[src/rtl/mc_ctrl_pkg.sv]
// ============================================================================
// Module      : mc_ctrl_pkg
// Description : Shared encodings for the multi-cycle MIPS control unit:
//               opcode/funct codes, datapath select encodings, FSM states.
// Revision    : 1.0 - initial release
// ============================================================================
`default_nettype none

package mc_ctrl_pkg;

    // Opcodes (IR[31:26])
    localparam logic [5:0] OP_RTYPE = 6'h00;
    localparam logic [5:0] OP_J     = 6'h02;
    localparam logic [5:0] OP_JAL   = 6'h03;
    localparam logic [5:0] OP_BEQ   = 6'h04;
    localparam logic [5:0] OP_BNE   = 6'h05;
    localparam logic [5:0] OP_ADDI  = 6'h08;
    localparam logic [5:0] OP_ORI   = 6'h0D;
    localparam logic [5:0] OP_LUI   = 6'h0F;
    localparam logic [5:0] OP_LW    = 6'h23;
    localparam logic [5:0] OP_SW    = 6'h2B;

    // R-type function codes (IR[5:0])
    localparam logic [5:0] FN_SLL  = 6'h00;
    localparam logic [5:0] FN_JR   = 6'h08;
    localparam logic [5:0] FN_ADD  = 6'h20;
    localparam logic [5:0] FN_ADDU = 6'h21;
    localparam logic [5:0] FN_SUBU = 6'h23;
    localparam logic [5:0] FN_SLT  = 6'h2A;

    localparam logic [2:0] NPC_PLUS4  = 3'd0;
    localparam logic [2:0] NPC_BRANCH = 3'd1;
    localparam logic [2:0] NPC_JUMP   = 3'd2;
    localparam logic [2:0] NPC_JR     = 3'd3;
    localparam logic [2:0] NPC_EXCEPT = 3'd4;

    localparam logic [1:0] EXT_ZERO   = 2'd0;
    localparam logic [1:0] EXT_SIGNED = 2'd1;
    localparam logic [1:0] EXT_LUI    = 2'd2;

    localparam logic [1:0] GPR_RD  = 2'd0;
    localparam logic [1:0] GPR_RT  = 2'd1;
    localparam logic [1:0] GPR_R31 = 2'd2;

    localparam logic [1:0] WD_ALU = 2'd0;
    localparam logic [1:0] WD_MEM = 2'd1;
    localparam logic [1:0] WD_PC  = 2'd2;

    // ALU operation codes; the ALUOp port must be at least 3 bits wide
    localparam logic [4:0] ALU_NOP  = 5'd0;
    localparam logic [4:0] ALU_ADD  = 5'd1;
    localparam logic [4:0] ALU_ADDU = 5'd2;
    localparam logic [4:0] ALU_SUB  = 5'd3;
    localparam logic [4:0] ALU_OR   = 5'd4;
    localparam logic [4:0] ALU_SLT  = 5'd5;
    localparam logic [4:0] ALU_SLL  = 5'd6;
    localparam logic [4:0] ALU_LUI  = 5'd7;

    typedef enum logic [2:0] {
        S_FETCH  = 3'd0,
        S_DECODE = 3'd1,
        S_EXEC   = 3'd2,
        S_MEM    = 3'd3,
        S_WB     = 3'd4,
        S_EXCEPT = 3'd5
    } state_e;

    function automatic logic is_imm_alu(input logic [5:0] op);
        return (op == OP_ADDI) || (op == OP_ORI) || (op == OP_LUI);
    endfunction

endpackage

`default_nettype wire

[src/rtl/mc_alu_dec.sv]
// ============================================================================
// Module      : mc_alu_dec
// Description : Combinational opcode/funct decode to ALUOp plus a legality
//               flag. Optional jal/jr support under MC_CTRL_JAL_EN.
// Revision    : 1.0 - initial release
// ============================================================================
`default_nettype none

module mc_alu_dec
    import mc_ctrl_pkg::*;
#(
    parameter int ALUOP_W = 5
) (
    input  logic [5:0]         opcode,
    input  logic [5:0]         funct,
    output logic [ALUOP_W-1:0] aluop,
    output logic               supported
);

    always_comb begin
        aluop     = '0;
        supported = 1'b0;
        case (opcode)
            OP_RTYPE: begin
                case (funct)
                    FN_ADD:  begin aluop = ALUOP_W'(ALU_ADD);  supported = 1'b1; end
                    FN_ADDU: begin aluop = ALUOP_W'(ALU_ADDU); supported = 1'b1; end
                    FN_SUBU: begin aluop = ALUOP_W'(ALU_SUB);  supported = 1'b1; end
                    FN_SLT:  begin aluop = ALUOP_W'(ALU_SLT);  supported = 1'b1; end
                    FN_SLL:  begin aluop = ALUOP_W'(ALU_SLL);  supported = 1'b1; end
`ifdef MC_CTRL_JAL_EN
                    FN_JR:   supported = 1'b1;
`endif
                    default: ;
                endcase
            end
            OP_J:    supported = 1'b1;
`ifdef MC_CTRL_JAL_EN
            OP_JAL:  supported = 1'b1;
`endif
            OP_BEQ,
            OP_BNE:  begin aluop = ALUOP_W'(ALU_SUB); supported = 1'b1; end
            OP_ADDI: begin aluop = ALUOP_W'(ALU_ADD); supported = 1'b1; end
            OP_ORI:  begin aluop = ALUOP_W'(ALU_OR);  supported = 1'b1; end
            OP_LUI:  begin aluop = ALUOP_W'(ALU_LUI); supported = 1'b1; end
            OP_LW,
            OP_SW:   begin aluop = ALUOP_W'(ALU_ADD); supported = 1'b1; end
            default: ;
        endcase
    end

endmodule

`default_nettype wire

[src/rtl/mc_ctrl.sv]
// ============================================================================
// Module      : mc_ctrl
// Description : Multi-cycle MIPS control FSM (FETCH/DECODE/EXEC/MEM/WB/EXCEPT)
//               with memory-ready stalls, timeout trap and illegal-op trap.
//               Define MC_CTRL_JAL_EN to add jal/jr support.
// Revision    : 1.0 - initial release
// ============================================================================
`default_nettype none

module mc_ctrl
    import mc_ctrl_pkg::*;
#(
    parameter int ALUOP_W     = 5,
    parameter int MEM_TIMEOUT = 15
) (
    input  logic               clk,
    input  logic               rstn,
    input  logic [5:0]         opcode,
    input  logic [5:0]         funct,
    input  logic               Zero,
    input  logic               mem_ready,
    output logic               PCWr,
    output logic               IRWr,
    output logic               RFWr,
    output logic               DMWr,
    output logic               DMRd,
    output logic               IMRd,
    output logic [ALUOP_W-1:0] ALUOp,
    output logic [2:0]         NPCOp,
    output logic               ASel,
    output logic               BSel,
    output logic [1:0]         EXTOp,
    output logic [1:0]         GPRSel,
    output logic [1:0]         WDSel,
    output logic               except,
    output logic [2:0]         state
);

    localparam int               c_cnt_w    = $clog2(MEM_TIMEOUT + 1);
    localparam logic [c_cnt_w-1:0] c_cnt_last = c_cnt_w'(MEM_TIMEOUT - 1);
    localparam logic [c_cnt_w-1:0] c_cnt_one  = c_cnt_w'(1);

    state_e               r_state;
    logic [c_cnt_w-1:0]   r_cnt;
    logic [ALUOP_W-1:0]   w_aluop;
    logic                 w_supported;
    logic                 w_wait;
    logic                 w_timeout;
    logic                 w_is_jal;
    logic                 w_is_jr;

    mc_alu_dec #(
        .ALUOP_W   (ALUOP_W)
    ) u_alu_dec (
        .opcode    (opcode),
        .funct     (funct),
        .aluop     (w_aluop),
        .supported (w_supported)
    );

`ifdef MC_CTRL_JAL_EN
    assign w_is_jal = (opcode == OP_JAL);
    assign w_is_jr  = (opcode == OP_RTYPE) && (funct == FN_JR);
`else
    assign w_is_jal = 1'b0;
    assign w_is_jr  = 1'b0;
`endif

    // The limit cycle only traps if memory is still not ready in it
    assign w_wait    = ((r_state == S_FETCH) || (r_state == S_MEM)) && !mem_ready;
    assign w_timeout = w_wait && (r_cnt == c_cnt_last);
    assign state     = r_state;

    always_ff @(posedge clk or negedge rstn) begin
        if (!rstn) begin
            r_state <= S_FETCH;
            r_cnt   <= '0;
        end else begin
            r_cnt <= (w_wait && !w_timeout) ? r_cnt + c_cnt_one : '0;
            case (r_state)
                S_FETCH: begin
                    if (mem_ready)      r_state <= S_DECODE;
                    else if (w_timeout) r_state <= S_EXCEPT;
                end
                S_DECODE: begin
                    if (!w_supported)                    r_state <= S_EXCEPT;
                    else if ((opcode == OP_J) || w_is_jal) r_state <= S_FETCH;
                    else                                 r_state <= S_EXEC;
                end
                S_EXEC: begin
                    if (opcode == OP_RTYPE)
                        r_state <= w_is_jr ? S_FETCH : S_WB;
                    else if (is_imm_alu(opcode))
                        r_state <= S_WB;
                    else if ((opcode == OP_LW) || (opcode == OP_SW))
                        r_state <= S_MEM;
                    else
                        r_state <= S_FETCH;
                end
                S_MEM: begin
                    if (mem_ready)      r_state <= (opcode == OP_LW) ? S_WB : S_FETCH;
                    else if (w_timeout) r_state <= S_EXCEPT;
                end
                default: r_state <= S_FETCH;
            endcase
        end
    end

    always_comb begin
        PCWr   = 1'b0;
        IRWr   = 1'b0;
        RFWr   = 1'b0;
        DMWr   = 1'b0;
        DMRd   = 1'b0;
        IMRd   = 1'b0;
        ALUOp  = '0;
        NPCOp  = NPC_PLUS4;
        ASel   = 1'b0;
        BSel   = 1'b0;
        EXTOp  = EXT_ZERO;
        GPRSel = GPR_RD;
        WDSel  = WD_ALU;
        except = 1'b0;
        case (r_state)
            S_FETCH: begin
                IMRd = 1'b1;
                if (mem_ready) begin
                    IRWr = 1'b1;
                    PCWr = 1'b1;
                end
            end
            S_DECODE: begin
                if (w_supported && ((opcode == OP_J) || w_is_jal)) begin
                    PCWr  = 1'b1;
                    NPCOp = NPC_JUMP;
                end
                if (w_supported && w_is_jal) begin
                    RFWr   = 1'b1;
                    GPRSel = GPR_R31;
                    WDSel  = WD_PC;
                end
            end
            S_EXEC: begin
                ALUOp = w_aluop;
                case (opcode)
                    OP_RTYPE: begin
                        ASel = (funct == FN_SLL);
                        if (w_is_jr) begin
                            PCWr  = 1'b1;
                            NPCOp = NPC_JR;
                        end
                    end
                    OP_ADDI: begin BSel = 1'b1; EXTOp = EXT_SIGNED; end
                    OP_ORI:  begin BSel = 1'b1; EXTOp = EXT_ZERO;   end
                    OP_LUI:  begin BSel = 1'b1; EXTOp = EXT_LUI;    end
                    OP_BEQ:  begin PCWr = Zero;  NPCOp = NPC_BRANCH; end
                    OP_BNE:  begin PCWr = !Zero; NPCOp = NPC_BRANCH; end
                    OP_LW,
                    OP_SW:   begin BSel = 1'b1; EXTOp = EXT_SIGNED; end
                    default: ;
                endcase
            end
            S_MEM: begin
                // Address path stays selected for the whole request
                BSel  = 1'b1;
                EXTOp = EXT_SIGNED;
                ALUOp = ALUOP_W'(ALU_ADD);
                DMRd  = (opcode == OP_LW);
                DMWr  = (opcode == OP_SW);
            end
            S_WB: begin
                RFWr = 1'b1;
                if (opcode == OP_LW) begin
                    GPRSel = GPR_RT;
                    WDSel  = WD_MEM;
                end else if (opcode != OP_RTYPE) begin
                    GPRSel = GPR_RT;
                end
            end
            S_EXCEPT: begin
                PCWr   = 1'b1;
                NPCOp  = NPC_EXCEPT;
                except = 1'b1;
            end
            default: ;
        endcase
    end

endmodule

`default_nettype wire

[config.mk]
export PLATFORM = asap7
export DESIGN_NAME = mc_ctrl
export DESIGN_NICKNAME = d
export VERILOG_FILES = /design/src/rtl/mc_ctrl_pkg.sv /design/src/rtl/mc_alu_dec.sv /design/src/rtl/mc_ctrl.sv
export SDC_FILE = /design/constraint.sdc
export NUM_CORES = 1
export LEC_CHECK = 0
export BUFFER_PORTS_ARGS = -buffer_cell BUFx4_ASAP7_75t_R
export CAP_MARGIN = 20
export CORE_MARGIN = 1
export CORE_UTILIZATION = 49
export CORNER = TC
export CTS_CLUSTER_SIZE = 12
export DETAILED_ROUTE_END_ITERATION = 16
export HOLD_SLACK_MARGIN = 2.0
export PLACE_DENSITY = 0.77
export SLEW_MARGIN = 20
export SYNTH_ARGS = -nofsm -noshare
export SYNTH_HDL_FRONTEND = slang
export SYNTH_SLANG_ARGS = --single-unit
[constraint.sdc]
# times in ps, capacitances in fF
create_clock -name clk -period 270 [get_ports clk]
set_clock_uncertainty 20 [all_clocks]
set_input_delay 13.5 -clock clk [delete_from_list [all_inputs] [get_ports clk]]
set_output_delay 13.5 -clock clk [all_outputs]
set_load 2 [all_outputs]
# Yosys cells after proc, flatten, opt, wreduce, memory -nomap -nowiden
# Cells that the tools add are included.
# word_totals
register_bits	7
input_bits	16
out_inout_bits	26
elab_cells	81
# classes
addsub	1
n_eq_ne	18
n_mux	40
n_reduce_logical	20
# op_table
op	n
equality test 6 bit, second input constant	6
case mux 5 bit (5 select lines)	1
2-to-1 mux 3 bit	7
equality test 6 x 4 -> 1 bit, second input constant	3
2-to-1 mux 1 bit	18
case mux 3 bit (5 select lines)	1
equality test 6 x 3 -> 1 bit, second input constant	2
zero test 6 bit	2
case mux 3 bit (4 select lines)	1
case mux 5 bit (2 select lines)	1
OR reduction 5 bit	2
case mux 3 bit (3 select lines)	1
case mux 2 bit (2 select lines)	2
OR reduction 8 bit	1
equality test 3 x 2 -> 1 bit, second input constant	2
equality test 3 bit, second input constant	2
equality test 6 x 2 -> 1 bit, second input constant	1
2-to-1 mux 2 bit	3
case mux 1 bit (2 select lines)	3
nonzero test 6 bit	1
adder 4 x 1 -> 4 bit, second input constant	1
equality test 4 bit, second input constant	1
logical AND 1 bit	4
logical OR 1 bit	4
7 further kinds	9

# Longest topological paths before layout
# Gate-level depths: netlist (run 1).
# depth
ltp_word	7
mapped_depth	7
depth_no_buf	6

# Hierarchy
# Synthesis (run 1) repeated with hierarchy kept, for this count alone.
# unflattened
hier_cells	125
hier_area_um2	13.486
# by_module_without_submodules
module	n_inst	cells_each	area_per_inst_um2	seq_area_each_um2
mc_ctrl	1	88	9.973	2.654
mc_alu_dec	1	37	3.514	0.000

# Worst setup path before layout (run 1)
# Ideal clock, no wire load.
# synth_timing
kind	flip-flop to flip-flop
start	register r_state[0] (netlist: state[0])
end	register r_state[2] (netlist: state[2])
setup_ps	19.1
t_arrival_ps	221.1
required_time_ps	230.9
setup_slack_ps	9.7
path_stages_with_launch	7
path_buffers	1
period_less_slack_ps	260.3
cell_sequence	DFFASRHQNx1 BUFx2 INVx2 AND3x1 AND3x1 AO221x1 AO21x1
# synth_via
elab_chain_len	7
word_cells_on_any_way	11
cone_classes	eq/ne (3); mux (4); reduce/logical (4)
# synth_lines
element	line_no	rtl
from (decl)	mc_ctrl.sv:43	state_e r_state;
from (signal assigned)	mc_ctrl.sv:92	r_state <= w_is_jr ? S_FETCH : S_WB;
from (signal assigned)	mc_ctrl.sv:101	if (mem_ready) r_state <= (opcode == OP_LW) ? S_WB : S_FETCH;
equality test 3 x 2 -> 1 bit / zero test 3 bit (equally long branches)	mc_ctrl.sv:70, mc_ctrl.sv:80	
logical OR 1 bit	mc_ctrl.sv:70	assign w_wait = ((r_state == S_FETCH) || (r_state == S_MEM)) && !mem_ready;
logical AND 1 bit	mc_ctrl.sv:70	
logical AND 1 bit	mc_ctrl.sv:71	assign w_timeout = w_wait && (r_cnt == c_cnt_last);
2-to-1 mux 3 bit	-	
2-to-1 mux 3 bit, on equally long branches	-	
case mux 3 bit (4 select lines) (*)	mc_ctrl.sv:80	case (r_state)
# Mark *: on every way between the ends. The rest lies on a longest branch, timed or not.

# Worst setup path in the final report (run 1)
# layout_timing
start	register r_state[1] (netlist: state[1])
end	output EXTOp[1]
# layout_via
elab_chain_len	2
word_cells_on_any_way	3
cone_classes	eq/ne (2); mux (1)
# layout_lines
element	line_no	rtl
equality test 3 x 2 -> 1 bit	mc_ctrl.sv:124	case (r_state)
case mux 2 bit (2 select lines) (*)	mc_ctrl.sv:124	
to (decl)	mc_ctrl.sv:32	output logic [1:0] EXTOp,
# Marked as above.

==> results of run 1 <==
[synthesized netlist by cell type (4+ instances only)]
library cell | n | area [sq um]
NOR2x1 | 8 | 0.700
OA21x2 | 4 | 0.408
OR3x1 | 8 | 0.700
BUFx2 | 9 | 0.656
NAND2x1 | 5 | 0.437
INVx1 | 14 | 0.612
DFFASRHQNx1 | 7 | 2.65
AND4x1 | 5 | 0.510
AO21x1 | 5 | 0.437
OAI21x1 | 4 | 0.467
OR4x1 | 5 | 0.510
AND3x1 | 18 | 1.57
OA211x2 | 7 | 0.816
[registers in the layout, indices dropped and copies added, names as in the netlist]
signal  cells
r_cnt       4
state       3
[worst register-to-register path, stage delays in order, from the launching register on]
cell	delay, ps
DFFASRHQNx1	71
INVx3	17
BUFx3	19
BUFx3	19
OA211x2	28
OA21x2	28
AO221x1	32
AO21x1	17
[area by class of cell]
class                           count  area [sq um]
Clock buffer                        4         0.292
Fill cell                         126          4.36
Inverter                           17         0.860
Multi-Input combinational cell     87          9.86
Sequential cell                     7          2.65
Tap cell                           38          1.11
Tie cell                           11         0.481
Timing Repair Buffer               66          6.98
[routing by layer]
layer | GRT usage (%) | vias to the layer above | wire length [microns]
M4 | 2.95 | 30 | 37
M1 | - | 556 | -
M7 | 0 | - | 0
M5 | 3.02 | 0 | 16
M2 | 16.0 | 729 | 113
M6 | 0 | 0 | 0
M3 | 19.3 | 100 | 216
[worst max path at each step]
| stage | from | endpoint | slack, ps |
|---|---|---|---|
| 6_report | state[1]$_DFF_PN0_ | EXTOp[1] | -19 |
| 5_1_grt | state[1]$_DFF_PN0_ | EXTOp[1] | -24 |
| 4_1_cts | state[1]$_DFF_PN0_ | EXTOp[1] | -13 |
| 3_5_place_dp | opcode[2] | ALUOp[2] | -13 |
| 3_3_place_gp | opcode[2] | ALUOp[2] | -10 |
| 2_1_floorplan | state[0]$_DFF_PN0_ | state[2]$_DFF_PN0_ | 10 |
[where the power goes]
group / leakage, uW / switching (uW) / internal (uW)
registers: 0.00106 / 11.9 / 33.4
clock network: 0.000273 / 12.4 / 14.9
logic: 0.0217 / 90.4 / 127
total: 0.0230 / 115 / 175
[through the flow]
stage	area, sq um	utilization (%)	worst slack [ps]	total power, uW
after floorplan	13.7	-	9.74	141
after global placement	18.7	70.5	-9.69	196
after detailed placement	18.7	70.5	-12.6	197
after CTS	20.9	78.7	-13.5	250
after global routing	22.2	83.6	-23.8	298
final	22.2	83.6	-18.6	290
[cell families after synthesis]
family / share of synthesized area, %
AOI/OAI and AO/OA: 24.4
DFF: 19.9
and+or+nand+nor: 38.1
other: 0.657
buffers and inverters: 12.0
xor gates and xnor gates: 4.82
[timing repair]
item                                   CTS  global route
endpoints found under the hold margin    8             0
gates resized for setup                 22            17
hold buffers                             4             0
gates cloned                             0             0
setup buffers                            6             8
setup endpoints to repair                8            12
pin swaps                                6             8
==> Flow_metrics.wiki, run 1 <==
{| class="wikitable"
! Metric !! Value
|-
| Area of the die || 52.0 sq um
|-
| Crit path max-delay cell type || DFFASRHQNx1
|-
| Global-route wire length before repair || 575 microns
|-
| Overall die width || 7.21 microns
|-
| Total routing usage reported by global routing || 8.52%
|-
| CTS root buf || BUFx2
|-
| Sum of net half-perimeters after detailed placement || 271 microns
|-
| Total grt overflow || 0
|-
| Mean cell area of the mapped netlist || 0.108 sq um
|-
| Worst reg2reg setup slack || 4 ps
|-
| Ordered list of cells on the worst path || INVx3 > AND3x2 > AND5x2 > AND2x2 > BUFx4
|-
| Final antenna-violating net count || 0
|-
| Leakage || 0.0230 uW
|-
| Period utilization || 107%
|-
| Net count, final || 209
|-
| Max-slew violation total from the final report || 0
|-
| Worst path arrival time || 255 ps
|-
| Placed Instances || 208
|-
| Average detailed-routed wire length per instance || 1.67 microns
|-
| Die span in y || 7.21 microns
|-
| Vias in the first global route || 1354
|-
| Number of buffers created by CTS || 3
|-
| Starting utilization of the core area || 50.1%
|-
| Worst R2R Start || state[1]$_DFF_PN0_
|-
| Fraction of layout cells with a size suffix above 1 || 55.2%
|-
| Commonest cells after routing, fill and taps aside || 27 x BUFx4, 18 x BUFx3, 13 x BUFx6f
|-
| Core area || 26.6 sq um
|-
| Via/cell ratio || 6.15
|-
| DRC Markers || 0
|-
| Synth Warn # || 1
|-
| Worst vdd rail ir drop || 7.89 mV
|-
| Setup_tns || -93.2 ps
|-
| Cell type group with the largest total delay on the critical path || simple AND/OR/NAND/NOR gates
|-
| Worst relative slew slack || 80.8%
|-
| Routed vias || 1415
|-
| Maximum count of clock buffers along a single path || 2
|-
| Slew @ Worst Pin || 61.5 ps
|-
| CP Class || reg -> out
|-
| Share of synthesized area occupied by flip-flops and latches || 19.9%
|-
| Area growth from synthesis to final layout || 67.0%
|-
| Number of clock sinks || 7
|-
| H-Tree Level Count || 1
|-
| Number of endpoints failing setup at the final stage || 8
|-
| Site Rows || 19
|-
| Cell Count, Final, Fillers Out || 230
|-
| Synth async-reset ratio || 100%
|-
| R2R Path End || state[2]$_DFF_PN0_
|-
| Achievable Freq || 3.47 GHz
|-
| Max-capacitance violation count || 0
|-
| Maximum number of pins on one net before global-route repair || 10
|-
| Worst-path clk slew || 17 ps
|-
| Input/output buffers || 37
|-
| Status || finished with violations
|-
| Ys flop type || DFFASRHQNx1
|-
| Count of cell types in the netlist || 29
|-
| Hold violation total from the final report || 0
|-
| Delay of the slowest cell on the worst path || 71 ps
|-
| Number of DRC violations after detailed-routing iteration 0 || 30
|-
| Pwr per Cell Area || 13000 nW/um^2
|-
| R2R depth || 7
|-
| Maximum fanout encountered on the critical timing path || 3
|-
| TritonCTS clock tree || built
|-
| Skew-Pair Late Insertion Delay || 38 ps
|-
| Worst hold margin || 3.12 ps
|-
| Cell area after technology mapping || 13.3 sq um
|-
| Number of instances in the synthesized netlist || 123
|-
| Minimum clock period || 289 ps
|-
| Total iterations of the first detailed-routing run || 2
|-
| Flops & latches, synth || 7
|-
| Commonest non-fill, non-tap cell in the layout || BUFx4
|-
| RSZ-0062 raised after global routing || yes
|-
| Final WS setup || -18.6 ps
|-
| Startpoint Class || flop
|-
| Number of antenna diodes || 0
|-
| Total wire length after detailed routing || 383 microns
|-
| Required time of the worst setup path || 237 ps
|-
| I/O pins || 42
|-
| Hold WC Path Type || in -> async
|-
| Weighted congestion at the end of routability-driven global placement || 0.486
|-
| Number of gates on the worst path with buffers counted || 5
|-
| Violations in the final reports || negative setup slack
|-
| Kind of capture point of the worst setup path || output port
|-
| Number of buffer and inverter instances along the worst setup path || 2
|}
No activity file was read; power rests on OpenSTA's default activity.
==> inputs of run 2 (changes only) <==
Clock period 270 ps to 320 ps, I/O delays scaled along.
==> run 2 against run 1 <==
  * The run now ends clean
  * Combinational power fell by 45%
  * First-iteration DRC count rose by 43%
  * Worst setup slack improved by 30 ps
  * Clock power fell by 21%
  * Global-route usage fell by 1.0 points
  * Worst hold slack improved by 4.7 ps
  * Cell count fell by 9.6%
  * Sequential cell count did not move
  * Cell area fell by 16%
  * Count of clock-buffer cells in the layout did not move
  * Sequential share of layout area rose by 2.3 points
  * Register-to-register slack improved by 42 ps
  * Largest power group unchanged
==> Flow_metrics.wiki, run 2 (synthesis gave the netlist of run 1 again) <==
{| class="wikitable"
! Metric !! Value
|-
| Pwr per Cell Area || 9690 nW/um^2 (was 13000 nW/um^2)
|-
| M2 Wirelength || 99 microns (was 113 microns)
|-
| Input/output buffers || 37 (unchanged)
|-
| Status || completed (was finished with violations)
|-
| M3 Routed Length || 153 microns (was 216 microns)
|-
| Number of clock sinks || 7 (unchanged)
|-
| RSZ-0062 raised after global routing || no (was yes)
|-
| Starting utilization of the core area || 50.1% (unchanged)
|-
| Minimum clock period || 309 ps
|-
| Most flop-heavy register || r_cnt (unchanged)
|-
| DRC Markers || 0 (unchanged)
|-
| Global-route wire length before repair || 514 microns (was 575 microns)
|-
| Post-place instance area || 18.1 sq um (was 18.7 sq um)
|-
| M4 routed wirelength || 23 microns (was 37 microns)
|-
| Layout Utilization || 70.1% (was 83.6%)
|-
| Number of endpoints failing setup at the final stage || 0 (was 8)
|-
| Worst path arrival time || 273 ps (was 255 ps)
|-
| Max-capacitance violation count || 0 (unchanged)
|-
| Via/cell ratio || 6.11 (was 6.15)
|-
| Period utilization || 96.5%
|-
| Worst relative slew slack || 78.8% (was 80.8%)
|-
| Worst-path clk slew || 15 ps (was 17 ps)
|-
| Weighted congestion at the end of routability-driven global placement || 0.484 (was 0.486)
|-
| Number of buffers created by CTS || 3 (unchanged)
|-
| Skew-Pair Late Insertion Delay || 37 ps (was 38 ps)
|-
| Maximum fanout encountered on the critical timing path || 8 (was 3)
|-
| Placed Instances || 200 (was 208)
|-
| Achievable Freq || 3.24 GHz
|-
| Net count, final || 187 (was 209)
|-
| Total grt overflow || 0 (unchanged)
|-
| Post-CTS Resized || 0 (was 22)
|-
| Die span in y || 7.21 microns (unchanged)
|-
| Sum of net half-perimeters after detailed placement || 249 microns (was 271 microns)
|-
| CTS root buf || BUFx2 (unchanged)
|-
| Flip-flop count of the largest register after layout || 4 (unchanged)
|-
| Core area || 26.6 sq um (unchanged)
|-
| Maximum number of pins on one net before global-route repair || 10 (unchanged)
|-
| Hold violation total from the final report || 0 (unchanged)
|-
| H-Tree Level Count || 1 (unchanged)
|-
| Leakage || 0.0166 uW (was 0.0230 uW)
|-
| Max-slew violation total from the final report || 0 (unchanged)
|-
| Vias in the first global route || 1235 (was 1354)
|-
| Worst vdd rail ir drop || 6.01 mV (was 7.89 mV)
|-
| Final design instance area without fill || 18.6 sq um (was 22.2 sq um)
|-
| Fraction of layout cells with a size suffix above 1 || 43.5% (was 55.2%)
|-
| Number of DRC violations after detailed-routing iteration 0 || 43 (was 30)
|-
| Site Rows || 19 (unchanged)
|-
| TritonCTS clock tree || built (unchanged)
|-
| Number of antenna diodes || 0 (unchanged)
|-
| Routed vias || 1270 (was 1415)
|-
| Commonest cells after routing, fill and taps aside || 37 x BUFx4, 18 x AND3x1, 14 x INVx1 (was 27 x BUFx4, 18 x BUFx3, 13 x BUFx6f)
|-
| Cell Count, Final, Fillers Out || 208 (was 230)
|-
| Total iterations of the first detailed-routing run || 2 (unchanged)
|-
| Maximum count of clock buffers along a single path || 2 (unchanged)
|-
| Hold WC Path Type || in -> async (unchanged)
|-
| Slew @ Worst Pin || 67.7 ps (was 61.5 ps)
|-
| Average detailed-routed wire length per instance || 1.42 microns (was 1.67 microns)
|-
| Commonest non-fill, non-tap cell in the layout || BUFx4 (unchanged)
|-
| Area of the die || 52.0 sq um (unchanged)
|-
| Overall die width || 7.21 microns (unchanged)
|-
| Required time of the worst setup path || 284 ps (was 237 ps)
|-
| Total routing usage reported by global routing || 7.51% (was 8.52%)
|-
| Area growth from synthesis to final layout || 40.0% (was 67.0%)
|-
| Total power after layout || 181 uW (was 290 uW)
|-
| Final antenna-violating net count || 0 (unchanged)
|-
| Kind of capture point of the worst setup path || output port (unchanged)
|-
| I/O pins || 42 (unchanged)
|-
| Startpoint Class || flop (unchanged)
|-
| CP Class || reg -> out (unchanged)
|-
| Total wire length after detailed routing || 295 microns (was 383 microns)
|-
| Setup_tns || 0 ps (was -93.2 ps)
|}
run 2: cell types whose count changed in the layout (fill, tap and decap cells not counted), sizes merged:
cell and change:
BUF -22
run 2: cell type report:
cell class,count,area (sq um)
clock buffer,4,0.292
fill,169,7.96
inverter,17,0.802
multi-input combinational,87,8.97
sequential,7,2.65
tap,38,1.11
tie,11,0.481
timing repair buffer,44,4.33
run 2: repair_timing:
action                     in CTS  in global routing
setup endpoints to repair       0                  0
hold buffers                    4                  0
setup buffers                   0                  0
hold endpoints to repair        8                  0
run 2: worst paths after layout:
kind	start	endpoint	slack, ps	cells after the start
max reg2reg	state[0]$_DFF_PN0_	state[2]$_DFF_PN0_	46	5
min	rstn	r_cnt[0]$_DFF_PN0_	8	4
min in group clk	mem_ready	state[2]$_DFF_PN0_	14	3
min reg2reg	r_cnt[2]$_DFF_PN0_	r_cnt[2]$_DFF_PN0_	62	2
max	state[0]$_DFF_PN0_	ALUOp[2]	11	4
max in group asynchronous	rstn	state[1]$_DFF_PN0_	257	4
run 2: per-stage QoR:
stage                     setup slack, ps  hold WS [ps]
final                                11.2          7.80
after global routing               0.0406          7.16
after CTS                            10.9          6.13
after detailed placement             25.1         -2.94
after global placement               27.3         -3.04
after floorplan                      56.3         -25.2
run 2: worst max-delay path: stages, from the launching register on:
cell and delay [ps]:
DFFASRHQNx1 83, AND3x1 50, AND5x1 52, OR2x2 25
BUFx4 24
run 2: where the power goes:
| part | total, uW | internal [uW] | switching, uW | leakage [uW] |
|---|---|---|---|---|
| clock | 21.7 | 12.6 | 9.18 | 0.000273 |
| combinational | 119 | 63.8 | 55.2 | 0.0153 |
| sequential | 39.8 | 28.2 | 11.6 | 0.00106 |
| total | 181 | 105 | 76.0 | 0.0166 |
run 2: routing by layer:
metal / share of wire (%) / track usage, %
M6: 0 / 0
M7: 0 / 0
M3: 52 / 15.3
M5: 6.1 / 3.60
M4: 7.8 / 2.95
M2: 34 / 15.0
==> inputs of run 3 (changes only) <==
Settings changed: PLACE_DENSITY 0.77 to 0.85.
==> run 3 against run 2 <==
  * Worst hold slack got worse by 2.6 ps
  * Largest cell class unchanged
  * Critical endpoint unchanged
  * Critical path depth unchanged
  * Cell count unchanged
  * Largest power group unchanged
==> Flow_metrics.wiki, run 3 (synthesis gave the netlist of run 1 again) <==
{| class="wikitable"
! Metric !! Value
|-
| Minimum clock period || 309 ps (about the same)
|-
| Maximum count of clock buffers along a single path || 2 (unchanged)
|-
| Max-capacitance violation count || 0 (unchanged)
|-
| Worst path arrival time || 273 ps (about the same)
|-
| Number of buffers created by CTS || 3 (unchanged)
|-
| Layout Utilization || 70.1% (unchanged)
|-
| Number of antenna diodes || 0 (unchanged)
|-
| Vias in the first global route || 1179 (was 1235)
|-
| Pwr per Cell Area || 9690 nW/um^2 (about the same)
|-
| Ordered list of cells on the worst path || AND3x1 > AND5x1 > OR2x2 > BUFx4 (unchanged)
|-
| I/O pins || 42 (unchanged)
|-
| Flip-flop count of the largest register after layout || 4 (unchanged)
|-
| Final antenna-violating net count || 0 (unchanged)
|-
| Starting utilization of the core area || 50.1% (unchanged)
|-
| Sum of net half-perimeters after detailed placement || 251 microns (was 249 microns)
|-
| Global-route wire length before repair || 489 microns (was 514 microns)
|-
| Via/cell ratio || 5.96 (was 6.11)
|-
| Worst-path clk slew || 15 ps (about the same)
|-
| Kind of capture point of the worst setup path || output port (unchanged)
|-
| CP Class || reg -> out (unchanged)
|-
| Die span in y || 7.21 microns (unchanged)
|-
| Status || completed (unchanged)
|-
| Worst relative slew slack || 78.1% (was 78.8%)
|-
| Hold violation total from the final report || 0 (unchanged)
|-
| Number of endpoints failing setup at the final stage || 0 (unchanged)
|-
| Average detailed-routed wire length per instance || 1.40 microns (was 1.42 microns)
|-
| Net count, final || 187 (unchanged)
|-
| Weighted congestion at the end of routability-driven global placement || 0.501 (was 0.484)
|-
| Slew @ Worst Pin || 70.2 ps (was 67.7 ps)
|-
| Delay of the slowest cell on the worst path || 84 ps (was 83 ps)
|-
| Post-CTS Resized || 0 (unchanged)
|-
| DRC Markers || 0 (unchanged)
|-
| Fraction of layout cells with a size suffix above 1 || 43.5% (unchanged)
|-
| Area of the die || 52.0 sq um (unchanged)
|-
| Total grt overflow || 0 (unchanged)
|-
| Skew-Pair Late Insertion Delay || 37 ps (about the same)
|-
| Achievable Freq || 3.24 GHz (about the same)
|-
| Total routing usage reported by global routing || 7.23% (was 7.51%)
|-
| Most flop-heavy register || r_cnt (unchanged)
|-
| Core area || 26.6 sq um (unchanged)
|-
| Hold buffers post-CTS || 4 (unchanged)
|-
| RSZ-0062 raised after global routing || no (unchanged)
|-
| H-Tree Level Count || 1 (unchanged)
|-
| Commonest non-fill, non-tap cell in the layout || BUFx4 (unchanged)
|-
| Commonest cells after routing, fill and taps aside || 37 x BUFx4, 18 x AND3x1, 14 x INVx1 (unchanged)
|-
| Total iterations of the first detailed-routing run || 3 (was 2)
|-
| Period utilization || 96.5% (about the same)
|-
| Total wire length after detailed routing || 291 microns (was 295 microns)
|-
| Number of DRC violations after detailed-routing iteration 0 || 33 (was 43)
|-
| Max-slew violation total from the final report || 0 (unchanged)
|-
| Hold WC Path Type || in -> async (unchanged)
|-
| Number of buffer and inverter instances along the worst setup path || 1 (unchanged)
|-
| Input/output buffers || 37 (unchanged)
|-
| Crit path max-delay cell type || DFFASRHQNx1 (unchanged)
|-
| Overall die width || 7.21 microns (unchanged)
|-
| Worst vdd rail ir drop || 5.92 mV (was 6.01 mV)
|-
| TritonCTS clock tree || built (unchanged)
|-
| Setup_tns || 0 ps (unchanged)
|-
| CTS root buf || BUFx2 (unchanged)
|-
| Leakage || 0.0166 uW (unchanged)
|-
| Required time of the worst setup path || 284 ps (about the same)
|-
| Cell type group with the largest total delay on the critical path || simple AND/OR/NAND/NOR gates (unchanged)
|-
| Area growth from synthesis to final layout || 40.0% (unchanged)
|-
| Routed vias || 1240 (was 1270)
|-
| Number of clock sinks || 7 (unchanged)
|-
| Post-CTS setup buffer count || 0 (unchanged)
|-
| Maximum fanout encountered on the critical timing path || 8 (unchanged)
|-
| Startpoint Class || flop (unchanged)
|-
| Maximum number of pins on one net before global-route repair || 12 (was 10)
|-
| Site Rows || 19 (unchanged)
|}
run 3: path summary, 6_finish.rpt:
check / startpoint / end / slack (ps) / cells after the start
worst max-delay path: state[0]$_DFF_PN0_ / ALUOp[2] / 11 / 4
worst min-delay path: rstn / r_cnt[0]$_DFF_PN0_ / 5 / 4
worst max register to register: state[0]$_DFF_PN0_ / state[2]$_DFF_PN0_ / 45 / 5
worst min register to register: r_cnt[2]$_DFF_PN0_ / r_cnt[2]$_DFF_PN0_ / 63 / 2
max in group asynchronous: rstn / state[1]$_DFF_PN0_ / 259 / 4
min in group clk: mem_ready / state[2]$_DFF_PN0_ / 13 / 3
run 3: through the flow:
step	cell area (sq um)	hold WS [ps]	worst slack [ps]	power, uW	std cells
floorplan	13.7	-25.2	56.3	119	132
global placement	18.1	-3.41	27.2	158	200
detailed placement	18.1	-3.06	25.0	159	200
CTS	18.6	5.74	12.6	181	208
global route	18.6	4.39	2.60	188	208
finish	18.6	5.22	11.1	181	208
run 3: tightest hold or removal path, cell delays in order:
cell	delay [ps]
BUFx2	13
BUFx2	15
BUFx4	21
BUFx2	26
run 3: final cells by class:
class / instances / area, sq um
Inverter: 17 / 0.802
Fill cell: 146 / 7.96
Multi-Input combinational cell: 87 / 8.97
Clock buffer: 4 / 0.292
Tie cell: 11 / 0.481
Tap cell: 38 / 1.11
Timing Repair Buffer: 44 / 4.33
Sequential cell: 7 / 2.65
run 3: metal layers:
metal | GRT usage [%] | routed length (microns)
M2 | 16.5 | 112
M5 | 3.52 | 19
M6 | 0 | 0
M7 | 0 | 0
M3 | 13.2 | 131
M4 | 2.54 | 28
run 3: power by group:
part	internal [uW]	total [uW]	leakage (uW)	switching [uW]
clock	12.6	21.6	0.000273	9.08
sequential	28.2	38.7	0.00106	10.5
combinational	63.8	120	0.0153	56.4
total	105	181	0.0166	76.0
